$ cat src/rtl/ahb_lite_cmd_master.sv
// Command-stream to AHB-Lite single-transfer master; NONSEQ one cycle after accept, response two cycles after that with zero waits.
// Credit-limited by RSP_DEPTH; define AHB_MASTER_PIPELINE_EN to overlap a new address phase with the previous data phase.
module ahb_lite_cmd_master #(
    parameter int unsigned RSP_DEPTH = 2,
    parameter logic [3:0]  HPROT_VAL = 4'b0011
) (
    input  logic        HCLK,
    input  logic        HRESET,
    input  logic        cmd_valid,
    output logic        cmd_ready,
    input  logic        cmd_write,
    input  logic [31:0] cmd_addr,
    input  logic [2:0]  cmd_size,
    input  logic [63:0] cmd_wdata,
    output logic        rsp_valid,
    input  logic        rsp_ready,
    output logic [63:0] rsp_rdata,
    output logic        rsp_write,
    output logic        rsp_err,
    output logic        HSEL,
    output logic [31:0] HADDR,
    output logic [1:0]  HTRANS,
    output logic        HWRITE,
    output logic [2:0]  HSIZE,
    output logic [2:0]  HBURST,
    output logic [3:0]  HPROT,
    output logic [63:0] HWDATA,
    input  logic        HREADY,
    input  logic        HRESP,
    input  logic [63:0] HRDATA
);

    localparam int PW = (RSP_DEPTH > 1) ? $clog2(RSP_DEPTH) : 1;
    localparam int CW = $clog2(RSP_DEPTH + 1);

    typedef enum logic {BUS_RUN, BUS_ERR2} bus_st_t;

    bus_st_t        bus_st;
    bus_st_t        bus_st_nxt;
    logic           a_vld;
    logic           d_vld;
    logic           d_write;
    logic [63:0]    a_wdata;
    logic           accept;
    logic           a_done;
    logic           d_done;
    logic           slot_ok;
    logic           push;
    logic           pop;
    logic [1:0]     sz_clamp;
    logic [31:0]    addr_aligned;
    logic [PW-1:0]  wr_ptr;
    logic [PW-1:0]  rd_ptr;
    logic [CW-1:0]  count;
    logic [CW:0]    outstanding;
    logic [63:0]    fifo_rdata [RSP_DEPTH];
    logic           fifo_write [RSP_DEPTH];
    logic           fifo_err   [RSP_DEPTH];

    function automatic logic [PW-1:0] ptr_inc(input logic [PW-1:0] p);
        return (p == PW'(RSP_DEPTH - 1)) ? '0 : p + PW'(1);
    endfunction

    always_comb begin
        sz_clamp = (cmd_size > 3'd3) ? 2'd3 : cmd_size[1:0];
        case (sz_clamp)
            2'd0:    addr_aligned = cmd_addr;
            2'd1:    addr_aligned = {cmd_addr[31:1], 1'b0};
            2'd2:    addr_aligned = {cmd_addr[31:2], 2'b0};
            default: addr_aligned = {cmd_addr[31:3], 3'b0};
        endcase
    end

    // The held address phase must not advance during the forced-IDLE error cycle.
    always_comb begin
        outstanding = {1'b0, count} + {{CW{1'b0}}, a_vld} + {{CW{1'b0}}, d_vld};
        a_done      = a_vld && HREADY && !HRESP && (bus_st == BUS_RUN);
        d_done      = d_vld && HREADY;
`ifdef AHB_MASTER_PIPELINE_EN
        slot_ok     = !a_vld || a_done;
`else
        slot_ok     = !a_vld && (!d_vld || d_done);
`endif
        cmd_ready   = !HRESET && (outstanding < (CW+1)'(RSP_DEPTH)) && slot_ok;
        accept      = cmd_valid && cmd_ready;
        push        = d_done;
        pop         = rsp_valid && rsp_ready;
    end

    always_ff @(posedge HCLK) begin
        if (HRESET) begin
            bus_st <= BUS_RUN;
        end else begin
            bus_st <= bus_st_nxt;
        end
    end

    always_comb begin
        bus_st_nxt = bus_st;
        case (bus_st)
            BUS_RUN:  if (d_vld && HRESP && !HREADY) bus_st_nxt = BUS_ERR2;
            BUS_ERR2: if (HREADY) bus_st_nxt = BUS_RUN;
            default:  bus_st_nxt = BUS_RUN;
        endcase
    end

    always_comb begin
        HTRANS = (a_vld && bus_st == BUS_RUN) ? 2'b10 : 2'b00;
        HSEL   = (HTRANS != 2'b00);
        HBURST = 3'b000;
        HPROT  = HPROT_VAL;
    end

    always_ff @(posedge HCLK) begin
        if (HRESET) begin
            a_vld   <= 1'b0;
            d_vld   <= 1'b0;
            d_write <= 1'b0;
            HADDR   <= '0;
            HWRITE  <= 1'b0;
            HSIZE   <= '0;
            a_wdata <= '0;
            HWDATA  <= '0;
            wr_ptr  <= '0;
            rd_ptr  <= '0;
            count   <= '0;
        end else begin
            if (accept) begin
                a_vld   <= 1'b1;
                HADDR   <= addr_aligned;
                HWRITE  <= cmd_write;
                HSIZE   <= {1'b0, sz_clamp};
                a_wdata <= cmd_wdata;
            end else if (a_done) begin
                a_vld <= 1'b0;
            end

            if (a_done) begin
                d_vld   <= 1'b1;
                d_write <= HWRITE;
                HWDATA  <= a_wdata;
            end else if (d_done) begin
                d_vld <= 1'b0;
            end

            if (push) wr_ptr <= ptr_inc(wr_ptr);
            if (pop)  rd_ptr <= ptr_inc(rd_ptr);
            case ({push, pop})
                2'b10:   count <= count + CW'(1);
                2'b01:   count <= count - CW'(1);
                default: count <= count;
            endcase
        end
    end

    always_ff @(posedge HCLK) begin
        if (push && !HRESET) begin
            fifo_rdata[wr_ptr] <= (d_write || HRESP) ? 64'd0 : HRDATA;
            fifo_write[wr_ptr] <= d_write;
            fifo_err[wr_ptr]   <= HRESP;
        end
    end

    always_comb begin
        rsp_valid = (count != '0);
        rsp_rdata = rsp_valid ? fifo_rdata[rd_ptr] : 64'd0;
        rsp_write = rsp_valid ? fifo_write[rd_ptr] : 1'b0;
        rsp_err   = rsp_valid ? fifo_err[rd_ptr]   : 1'b0;
    end

endmodule
$ cat config.mk
export PLATFORM = ihp-sg13g2
export DESIGN_NAME = ahb_lite_cmd_master
export DESIGN_NICKNAME = d
export VERILOG_FILES = /design/src/rtl/ahb_lite_cmd_master.sv
export SDC_FILE = /design/constraint.sdc
export NUM_CORES = 1
export LEC_CHECK = 0
export BUFFER_PORTS_ARGS = -buffer_cell sg13g2_buf_1
export CAP_MARGIN = 20
export CORE_MARGIN = 25
export CORE_UTILIZATION = 40
export DETAILED_ROUTE_END_ITERATION = 6
export GPL_TIMING_DRIVEN = 0
export PLACE_DENSITY_LB_ADDON = 0.3
export SYNTH_ARGS = -nofsm -noshare
export SYNTH_HDL_FRONTEND = slang
export SYNTH_SLANG_ARGS = --single-unit
export TNS_END_PERCENT = 50
$ cat constraint.sdc
create_clock -name HCLK -period 1.5 [get_ports HCLK]
set_clock_uncertainty 0.2 [all_clocks]
set_input_delay 0.075 -clock HCLK [delete_from_list [all_inputs] [get_ports HCLK]]
set_output_delay 0.075 -clock HCLK [all_outputs]
set_load 0.02 [all_outputs]
=== After elaboration in Yosys (flattened, before gate mapping) ===
Memories as Yosys holds them, arrays and structs flattened. A register that Yosys moved wholly into a read port is not among the register bits.
Index checks and enable logic that the tools add are counted.

* Register bits after elaboration: 171
* Memories kept: 3
* Output and inout port bits: 178
* Latch bits: 0
* Input bits: 170
* Logic and storage cells: 79
* Bits in read-only memories: 0
* Memory bits (writable): 132

* Eq/ne operators: 4
* Divide/modulo/power cells: 0
* Magnitude comparators: 2
* Reduce and logical (&&, ||, !) cells: 26
* Shift operators: 0
* $mul: 0
* Add/sub/neg operators: 6
* Bitwise logic cells: 1
* Multiplexer cells: 25

{| class="wikitable"
|+ Memory list
! name !! depth !! width !! read ports !! clocked after Yosys merged registers in !! wr ports !! line !! source
|-
| fifo_rdata || 2 || 64 || 1 || 1 || 1 || 56 || <nowiki>logic [63:0] fifo_rdata [RSP_DEPTH];</nowiki>
|-
| fifo_err || 2 || 1 || 1 || 1 || 1 || 58 || <nowiki>logic fifo_err [RSP_DEPTH];</nowiki>
|-
| fifo_write || 2 || 1 || 1 || 1 || 1 || 57 || <nowiki>logic fifo_write [RSP_DEPTH];</nowiki>
|}

{| class="wikitable"
|+ Operator list
! cell !! count
|-
| $mux 64 || 2
|-
| $mux 1 || 18
|-
| $logic_and 1x1->1 || 13
|-
| $reduce_bool 2->1 || 5
|-
| $pmux 3 s3 || 1
|-
| $logic_not 1->1 || 5
|-
| $eq 2x1->1 const B || 2
|-
| $eq 2x2->1 const B || 2
|-
| $mux 2 || 2
|-
| $pmux 2 s2 || 1
|-
| $add 2x1->3 || 1
|-
| $add 3x1->3 || 1
|-
| $gt 3x2->1 const B || 1
|-
| $lt 3x2->1 const B || 1
|-
| $add 1x1->1 const B || 2
|-
| $add 2x1->2 const B || 1
|-
| $logic_not 2->1 || 1
|-
| $logic_or 1x1->1 || 2
|-
| $pmux 1 s2 || 1
|-
| $sub 2x1->2 const B || 1
|-
| $not 1->1 || 1
|}

=== Longest topological paths before layout ===
Gate-level depths: netlist (run 1).

* Depth in word-level cells: 7
* Depth in mapped cells: 8
* Gate-level depth less buffers: 5

=== Worst setup path before layout (run 1) ===
No wires, ideal clock.

* Path type: flip-flop to flip-flop
* Start point: register count[1]
* End point: register HADDR[10]
* Cell stages (with the launch flop): 8
* Library setup time: 118 ps
* Period minus slack after synthesis: 1262 ps
* Buffers on the path: 3
* Required time: 1182 ps
* Slack: 238 ps
* Data arrival time: 944 ps
* Cell sequence: dfrbpq_1 -> buf_8 -> or3_1 -> a21oi_2 -> nand2_2 -> buf_16 -> buf_16 -> mux2_1

* Cells in the longest elaborated chain, start to end: 6

{| class="wikitable"
|+ RTL lines
! element !! line !! source
|-
| from (decl) || 54 || <nowiki>logic [CW-1:0] count;</nowiki>
|-
| from (signal assigned) || 149 || <nowiki>2'b10: count <= count + CW'(1);</nowiki>
|-
| from (signal assigned) || 150 || <nowiki>2'b01: count <= count - CW'(1);</nowiki>
|-
| from (signal assigned) || 151 || <nowiki>default: count <= count;</nowiki>
|-
| $add 2x1->3 || 76 || <nowiki>outstanding = {1'b0, count} + {{CW{1'b0}}, a_vld} + {{CW{1'b0}}, d_vld};</nowiki>
|-
| $add 3x1->3 || 76 ||
|-
| $lt 3x2->1 || 84 || <nowiki>cmd_ready = !HRESET && (outstanding < (CW+1)'(RSP_DEPTH)) && slot_ok;</nowiki>
|-
| $logic_and 1x1->1 (2 in a row) || 84 ||
|-
| named net cmd_ready || 10 || <nowiki>output logic cmd_ready,</nowiki>
|-
| $logic_and 1x1->1 || 85 || <nowiki>accept = cmd_valid && cmd_ready;</nowiki>
|-
| to (signal assigned) || 130 || <nowiki>HADDR <= addr_aligned;</nowiki>
|-
| to (decl) || 21 || <nowiki>output logic [31:0] HADDR,</nowiki>
|}

The timed path passes the listed nets, and every way through them passes these cells.
A chain may end at the register's enable or synchronous reset.

=== Worst setup path after layout (run 1) ===
* Start point: input port cmd_size[2]
* End point: register HADDR[2]

* Cells in the longest elaborated chain, start to end: 4
* Elaborated cells on any way between the ends: 6
* Those cells by class: 1 x order compare; 2 x eq/ne; 2 x mux; 1 x reduce/logical

{| class="wikitable"
|+ RTL lines
! element !! line !! source
|-
| from (decl) || 13 || <nowiki>input logic [2:0] cmd_size,</nowiki>
|-
| $gt 3x2->1 * || 65 || <nowiki>sz_clamp = (cmd_size > 3'd3) ? 2'd3 : cmd_size[1:0];</nowiki>
|-
| $mux 2 * || 65 ||
|-
| $eq 2x2->1 (tied with other cells) || 66 || <nowiki>case (sz_clamp)</nowiki>
|-
| $pmux 3 s3 * || 66 ||
|}

Every way passes the cells marked *; elsewhere a longest branch is shown, timed or not.

==> impl_metrics.json, run 1 <==
{
  "status": "finished, final reports clean",
  "worst_slack_ns": 0.0273,
  "setup_viol": 0,
  "vias_per_cell": 5.23,
  "drtIter0Drc": 824,
  "grtUsageTotal": 0.0930,
  "dieWidth_um": 303,
  "cts_buffers": 47,
  "postRouteAntennaNets": 0,
  "rsz0062_at_grt": "true",
  "post-route-cell-area_sq_um": 37600,
  "synth_cell_types": 29,
  "vias": 12400,
  "cts.sinks": 304,
  "clock_latency_ns": 0.30,
  "worstPathArrival_ns": 1.46,
  "final-hold-violation-count": 0,
  "p_per_area_nw_per_um2": 524,
  "fin_cells": 2371,
  "grt_pass1_wl_mm": 99.1,
  "worstSetupPathType": "in2reg",
  "num_rows": 66,
  "tapCellCount": 0,
  "drive_gt1_frac": 0.134,
  "dp.cells": 2130,
  "dp_hpwl_mm": 51.0,
  "grt_pass1_vias": 13100,
  "synth_area_leaders": "dfrbpq_1 (58%), nand2_1 (11%), mux2_1 (7.3%)",
  "overflow": 0,
  "diodes": 0,
  "core-area_sq_um": 63000,
  "cts_max_level": 3,
  "crit_path_cell_trace": "dlygate4sd3_1 -> nand2b_1 -> dlygate4sd3_1 -> a21oi_1 -> dlygate4sd3_1 -> mux2_1",
  "cts_buffer_depth": 3,
  "start_util": 0.407,
  "yosysTopAreaCell": "dfrbpq_1",
  "die_h_um": 303,
  "cts-root-buf": "buf_8",
  "drcViolationCount": 0,
  "layout_commonest_cell": "nand2_1",
  "p_leak_nw": 1910,
  "endpoint_kind": "flop",
  "place_ws_ns": -0.598,
  "drt_first_pass_iters": 7,
  "fmax_ghz": 0.679,
  "netlist_instances": 1386,
  "ys_seq_elements": 304,
  "fin_nets": 2541,
  "die_area_sq_um": 92000,
  "period_share": 0.982,
  "total_power_mw": 19.7,
  "drv_cap": 0,
  "fillers": 3091,
  "max_stage_delay_ns": 0.39,
  "slowest_stage": "dlygate4sd3_1",
  "yosysSeqAreaShare": 0.580,
  "netlist_area_sq_um": 25700,
  "place.gp.congestion": 0.591,
  "drv_fanout": 0,
  "netlist.area_leader.share": 0.580,
  "area_delta_synth_final_pct": 46.6,
  "wl_per_cell_um": 28.7,
  "period_needed_ns": 1.47,
  "final_cell_mix": "nand2_1 (388), buf_1 (353), tiehi (306), dfrbpq_1 (300), dlygate4sd3_1 (176)",
  "vdd_drop_max_v": 0.0110,
  "hold_class": "in2reg",
  "tritoncts": "built",
  "synth-warning-count": 1,
  "io_pins": 348,
  "drv_slew": 0,
  "worst_pin_slew_ns": 0.257,
  "grt_max_degree": 11,
  "drt_wl_total_mm": 68.0,
  "cp.required_ns": 1.48,
  "cts.clk_slew.worst_paths_ns": 0.03,
  "synth_area_per_cell_sq_um": 18.5,
  "placed_area_sq_um": 31100,
  "yosys_most_used_dff": "dfrbpq_1",
  "cp-start-kind": "input port",
  "antenna_found_initial": 0,
  "crit_fanout": 3,
  "hold_slack_ns": 0.0404,
  "cpMostUsedCell": "dlygate4sd3_1",
  "numPortBuffers": 335,
  "slew_headroom": 0.897
}
-- metrics by stage --
| step | util | TNS [ns] |
|---|---|---|
| 5_1_grt | 0.597 | -0.581 |
| 2_1_floorplan | - | 0 |
| 6_report | 0.597 | 0 |
| 3_5_place_dp | 0.493 | -99.61 |
| 4_1_cts | 0.587 | -0.280 |
| 3_3_place_gp | 0.482 | 0 |
-- synth_stat cells (all sizes together), types with 3 or more instances --
library cell and instances:
nand2 393, dfrbpq 304, nand2b 68, o21ai 129, inv 7, or2 3
buf 119, nor2b 102, mux2 103, nor2 7, a21oi 137
-- registers in the layout, indices dropped and copies added (netlist names), named ones only --
name and cells:
wr_ptr 1, a_vld 1, HSIZE 2, fifo_rdata 128
count 2, fifo_err 2, a_wdata 64, HWRITE 1
d_write 1, bus_st 1, HWDATA 64, rd_ptr 1
fifo_write 2, d_vld 1, HADDR 32
-- cells by family (layout without fill, tap and decap cells) --
| logic type | count (synthesis) | after routing | synth area share |
|---|---|---|---|
| xor gates and xnor gates | 3 | 3 | 0.00170 |
| and+or+nand+nor | 582 | 582 | 0.179 |
| other | 2 | 313 | 0.000566 |
| muxes | 103 | 103 | 0.0728 |
| buffers and inverters | 126 | 800 | 0.0711 |
| DFF | 304 | 304 | 0.580 |
| AOI/OAI and AO/OA | 266 | 266 | 0.0943 |
-- path summary, 6_finish.rpt --
check,end,slack (ns),startpoint,cells past startpoint
worst min register to register,fifo_rdata[1][4]$_DFFE_PP_,0.08,fifo_rdata[1][4]$_DFFE_PP_,2
worst min-delay path,a_wdata[41]$_SDFFE_PP0P_,0.04,HRESET,5
worst max-delay path,HADDR[2]$_SDFFE_PP0P_,0.03,cmd_size[2],6
worst max register to register,fifo_rdata[0][22]$_DFFE_PP_,0.04,d_vld$_SDFFE_PP0P_,10
-- area by class of cell --
cell class                 instances  area (sq um)  share of cell area
buffer                           114          1980              0.0526
timing repair buffer             630          7230               0.192
clock buffer                      49          2030              0.0539
tie                              313          2270              0.0604
sequential                       304         14900               0.396
inverter                           7          38.1             0.00101
multi-input combinational        954          9170               0.244
-- worst max-delay path: cells and delay by family --
family / cells / cell delay (ns)
muxes: 1 / 0.09
AOI/OAI and AO/OA: 1 / 0.06
and+or+nand+nor: 1 / 0.09
buffers and inverters: 3 / 1.14
-- layer usage --
layer,track usage,up-vias,wire length [um]
Metal1,-,6434,-
Metal2,0.220,5677,34600
Metal3,0.154,289,31000
Metal4,0.00486,2,2410
Metal5,0,-,1
-- power by group --
group / total (mW) / internal [mW] / switching, mW
Clock: 6.68 / 4.30 / 2.38
Sequential: 11.6 / 11.5 / 0.118
Combinational: 1.45 / 0.797 / 0.656
-- what timing repair did --
action                                  in CTS  in global routing
gates cloned                                 0                  0
setup buffers                                8                 13
resized for setup                          209                 83
hold buffers                               176                  0
endpoints found under the setup margin     310                246
pin swaps                                    3                 14
endpoints found under the hold margin      238                  0
Power figures use the tool's default switching activity.
==> inputs of run 2 (changes only) <==
- CORE_UTILIZATION: 40 -> 55
- RECOVER_POWER: default -> 50
==> impl_metrics.json, run 2 (synthesis results as in run 1) <==
{
  "antenna_found_initial": 0,
  "fmax_ghz": 0.647,
  "numPortBuffers": 335,
  "largest_reg_flops": 128,
  "layout_commonest_cell": "nand2_1",
  "rsz0062_at_grt": "true",
  "wl_metal3_mm": 32.4,
  "cts_buffers": 47,
  "cts.clk_slew.worst_paths_ns": 0.03,
  "worst_pin_slew_ns": 0.228,
  "drv_cap": 0,
  "grt_max_degree": 9,
  "placed_area_sq_um": 31100,
  "endpoint_kind": "flop",
  "status": "finished with violations",
  "p_int_mw": 16.6,
  "p_leak_nw": 888,
  "crit_fanout": 8,
  "postRouteAntennaNets": 0,
  "total_power_mw": 19.9,
  "overflow": 0,
  "highest_layer": "Metal5",
  "post-route-cell-area_sq_um": 37500,
  "hold_class": "in2reg",
  "tapCellCount": 0,
  "area_delta_synth_final_pct": 46.2,
  "power_frac_seq": 0.583,
  "cp-start-kind": "input port",
  "drive_gt1_frac": 0.134,
  "drv_slew": 0,
  "period_share": 1.03,
  "grtUsageTotal": 0.138,
  "top_regs": "fifo_rdata: 128 flops, HWDATA: 64 flops, a_wdata: 64 flops",
  "vias": 14500,
  "final_cell_mix": "nand2_1 (383), buf_1 (354), tiehi (306), dfrbpq_1 (301), dlygate4sd3_1 (173)",
  "dp.cells": 2132,
  "switching_share": 0.168,
  "drt_wl_total_mm": 83.5,
  "die_area_sq_um": 70800,
  "worst_slack_ns": -0.0455,
  "vias_per_cell": 6.13,
  "tritoncts": "built",
  "start_util": 0.562,
  "drtIter0Drc": 1597,
  "clock_latency_ns": 0.30,
  "period_needed_ns": 1.55,
  "regMostFlops": "fifo_rdata",
  "worstPathArrival_ns": 1.51,
  "p_switching_mw": 3.36,
  "dieWidth_um": 266,
  "place.gp.congestion": 0.591,
  "drv_fanout": 0,
  "drcViolationCount": 0,
  "core-area_sq_um": 45600,
  "setup_viol": 17,
  "worstSetupPathType": "in2reg",
  "fin_nets": 2537,
  "violations": "setup timing",
  "grt_pass1_wl_mm": 110,
  "final-hold-violation-count": 0,
  "place_ws_ns": -0.620,
  "clkPwrFrac": 0.338,
  "die_h_um": 266,
  "cts_buffer_depth": 3,
  "cp.required_ns": 1.46,
  "dp_hpwl_mm": 49.9,
  "wl_metal4_mm": 8.95,
  "grt_pass1_vias": 13700,
  "vdd_drop_max_v": 0.0128,
  "slew_headroom": 0.909,
  "metal2_length_mm": 42.1,
  "fin_cells": 2367,
  "wl_per_cell_um": 35.3,
  "drt_first_pass_iters": 5,
  "diodes": 0,
  "timing.setup.tns_ns": -0.332,
  "io_pins": 348,
  "final_util": 0.823,
  "hold_slack_ns": 0.0235,
  "fillers": 1423,
  "cts_max_level": 3,
  "cts-root-buf": "buf_8",
  "p_per_area_nw_per_um2": 531,
  "combPwrFrac": 0.079,
  "num_rows": 56,
  "cts.sinks": 304
}
## run 2: cell types whose count changed in the layout (fill, tap and decap cells not counted), sizes merged
cell         delta
buf             -1
dlygate4sd3     -3
## run 2: critical path: stages
cell and delay [ns]:
dlygate4sd3_1 0.40, buf_8 0.11, inv_1 0.05, nor4_2 0.20
buf_4 0.17, buf_2 0.11, buf_8 0.08, buf_4 0.12
nand2_1 0.09, a21oi_1 0.10
## run 2: worst paths after layout
check / depth (start not counted) / slack, ns / start / to
worst max-delay path: 10 / -0.05 / HREADY / HWDATA[18]$_SDFFE_PP0P_
worst min-delay path: 5 / 0.02 / HRESET / fifo_rdata[0][63]$_DFFE_PP_
worst min register to register: 2 / 0.09 / fifo_rdata[0][8]$_DFFE_PP_ / fifo_rdata[0][8]$_DFFE_PP_
worst max register to register: 7 / 0.01 / d_write$_SDFFE_PP0P_ / fifo_rdata[1][27]$_DFFE_PP_
## run 2: layout make-up
type | count | area (sq um) | share of cell area
buffer | 117 | 2050 | 0.0545
timing repair buffer | 623 | 7080 | 0.189
sequential | 304 | 14900 | 0.397
inverter | 7 | 38.1 | 0.00102
multi-input combinational | 954 | 9160 | 0.244
tie | 313 | 2270 | 0.0605
clock buffer | 49 | 2030 | 0.0540
## run 2: power groups by stage
stage	combinational, mW	clock (mW)	sequential, mW
CTS	1.38	6.65	11.6
global placement	1.00	0	11.7
detailed placement	1.07	0	11.7
global route	1.66	7.01	11.6
floorplan	0.697	0	11.7
finish	1.57	6.75	11.6
## run 2: layer usage
layer,global-route usage,vias to the layer above
Metal1,-,6432
Metal2,0.364,6935
Metal3,0.193,1118
Metal4,0.0144,15
Metal5,0,-
## run 2: repair_timing
| action | CTS | global route |
|---|---|---|
| gates resized for setup | 166 | 125 |
| setup endpoints to repair | 307 | 280 |
| cloned | 0 | 0 |
| hold buffers | 173 | 0 |
| setup buffers | 5 | 10 |
| pin swaps | 4 | 21 |
| hold endpoints to repair | 238 | 0 |
==> inputs of run 3 (changes only) <==
--- a/constraint.sdc
+++ b/constraint.sdc
@@ -4,2 +4,2 @@
 set_output_delay 0.075 -clock HCLK [all_outputs]
-set_load 0.02 [all_outputs]
+set_load 0.05 [all_outputs]
==> impl_metrics.json, run 3 (synthesis results as in run 1) <==
{
  "status": "finished with violations",
  "violations": "setup timing",
  "cts.clk_slew.worst_paths_ns": 0.03,
  "place_ws_ns": -0.620,
  "hold_slack_ns": 0.0326,
  "cts.sinks": 304,
  "worstPathArrival_ns": 1.52,
  "antenna_found_initial": 0,
  "cts_max_level": 3,
  "dieWidth_um": 266,
  "period_needed_ns": 1.58,
  "grtUsageTotal": 0.143,
  "largest_reg_flops": 128,
  "switching_share": 0.178,
  "drv_slew": 0,
  "clock_latency_ns": 0.31,
  "final-hold-violation-count": 0,
  "io_pins": 348,
  "setup_viol": 31,
  "diodes": 0,
  "period_share": 1.05,
  "power_frac_seq": 0.577,
  "fin_nets": 2543,
  "drv_fanout": 0,
  "postRouteAntennaNets": 0,
  "top_regs": "fifo_rdata: 128 flops, HWDATA: 64 flops, a_wdata: 64 flops",
  "grt_pass1_vias": 13900,
  "fmax_ghz": 0.633,
  "cts_buffers": 47,
  "wl_per_cell_um": 38.2,
  "vdd_drop_max_v": 0.00779,
  "final_cell_mix": "nand2_1 (369), buf_1 (352), tiehi (306), dfrbpq_1 (301), dlygate4sd3_1 (173)",
  "p_int_mw": 16.6,
  "rsz0062_at_grt": "true",
  "tapCellCount": 0,
  "dp_hpwl_mm": 49.9,
  "worst_pin_slew_ns": 0.305,
  "layout_commonest_cell": "nand2_1",
  "cp-start-kind": "input port",
  "final_util": 0.847,
  "slew_headroom": 0.878,
  "drt_first_pass_iters": 5,
  "tritoncts": "built",
  "cts_buffer_depth": 3,
  "p_leak_nw": 873,
  "crit_fanout": 8,
  "die_area_sq_um": 70800,
  "post-route-cell-area_sq_um": 38600,
  "regMostFlops": "fifo_rdata",
  "total_power_mw": 20.2,
  "drtIter0Drc": 1557,
  "endpoint_kind": "flop",
  "drive_gt1_frac": 0.153,
  "overflow": 0,
  "clkPwrFrac": 0.337,
  "drt_wl_total_mm": 90.6,
  "grt_max_degree": 9,
  "placed_area_sq_um": 31100,
  "p_per_area_nw_per_um2": 522,
  "combPwrFrac": 0.086,
  "start_util": 0.562,
  "drv_cap": 0,
  "hold_class": "in2reg",
  "worst_slack_ns": -0.0787,
  "die_h_um": 266,
  "worstSetupPathType": "in2reg",
  "place.gp.congestion": 0.591,
  "p_switching_mw": 3.58,
  "drcViolationCount": 0,
  "grt_pass1_wl_mm": 113,
  "num_rows": 56,
  "cts-root-buf": "buf_8",
  "numPortBuffers": 335,
  "cp.required_ns": 1.44,
  "core-area_sq_um": 45600,
  "area_delta_synth_final_pct": 50.6,
  "vias_per_cell": 6.35,
  "vias": 15100
}
-- run 3: critical path, stage by stage --
cell           delay (ns)
dlygate4sd3_1        0.37
buf_4                0.11
nor2_1               0.06
buf_1                0.13
buf_4                0.16
buf_2                0.11
buf_2                0.17
nand2_1              0.16
o21ai_1              0.19
-- run 3: cell type report --
class | instances | area [sq um]
tie | 313 | 2270
inverter | 7 | 38.1
multi-input combinational | 954 | 9350
sequential | 304 | 14900
fill | 1279 | 6980
buffer | 117 | 2080
clock buffer | 49 | 2030
timing repair buffer | 629 | 7980
-- run 3: power by group through the flow --
stage / logic, mW / registers, mW / clock network, mW
after detailed placement: 1.19 / 11.7 / 0
after CTS: 1.51 / 11.6 / 6.65
after global placement: 1.12 / 11.7 / 0
final: 1.73 / 11.6 / 6.80
after global routing: 1.82 / 11.6 / 7.05
after floorplan: 0.719 / 11.8 / 0
-- run 3: path summary, 6_finish.rpt --
check / from / endpoint / slack [ns] / depth (start not counted)
max: HRESP / fifo_rdata[0][16]$_DFFE_PP_ / -0.08 / 9
min: HRESET / fifo_rdata[0][63]$_DFFE_PP_ / 0.03 / 5
max reg2reg: d_write$_SDFFE_PP0P_ / fifo_rdata[0][16]$_DFFE_PP_ / -0.05 / 7
min reg2reg: a_wdata[51]$_SDFFE_PP0P_ / HWDATA[51]$_SDFFE_PP0P_ / 0.08 / 2
-- run 3: through the flow --
stage          std cells  setup TNS [ns]
2_1_floorplan       1697               0
5_1_grt             2373           -3.85
4_1_cts             2359         -0.0154
6_report            2373           -1.09
3_5_place_dp        2132          -92.76
3_3_place_gp        2032               0
-- run 3: routing by layer --
metal	vias up	wire length [um]	global-route usage
Metal5	-	107	0
Metal4	22	12400	0.0196
Metal3	1315	33900	0.195
Metal2	7294	44200	0.381
Metal1	6434	-	-
-- run 3: timing repair --
| action | CTS | global route |
|---|---|---|
| pin swaps | 5 | 31 |
| endpoints found under the setup margin | 307 | 282 |
| hold buffers | 173 | 0 |
| resized for setup | 324 | 131 |
| setup buffers | 6 | 15 |
| hold endpoints to repair | 238 | 0 |
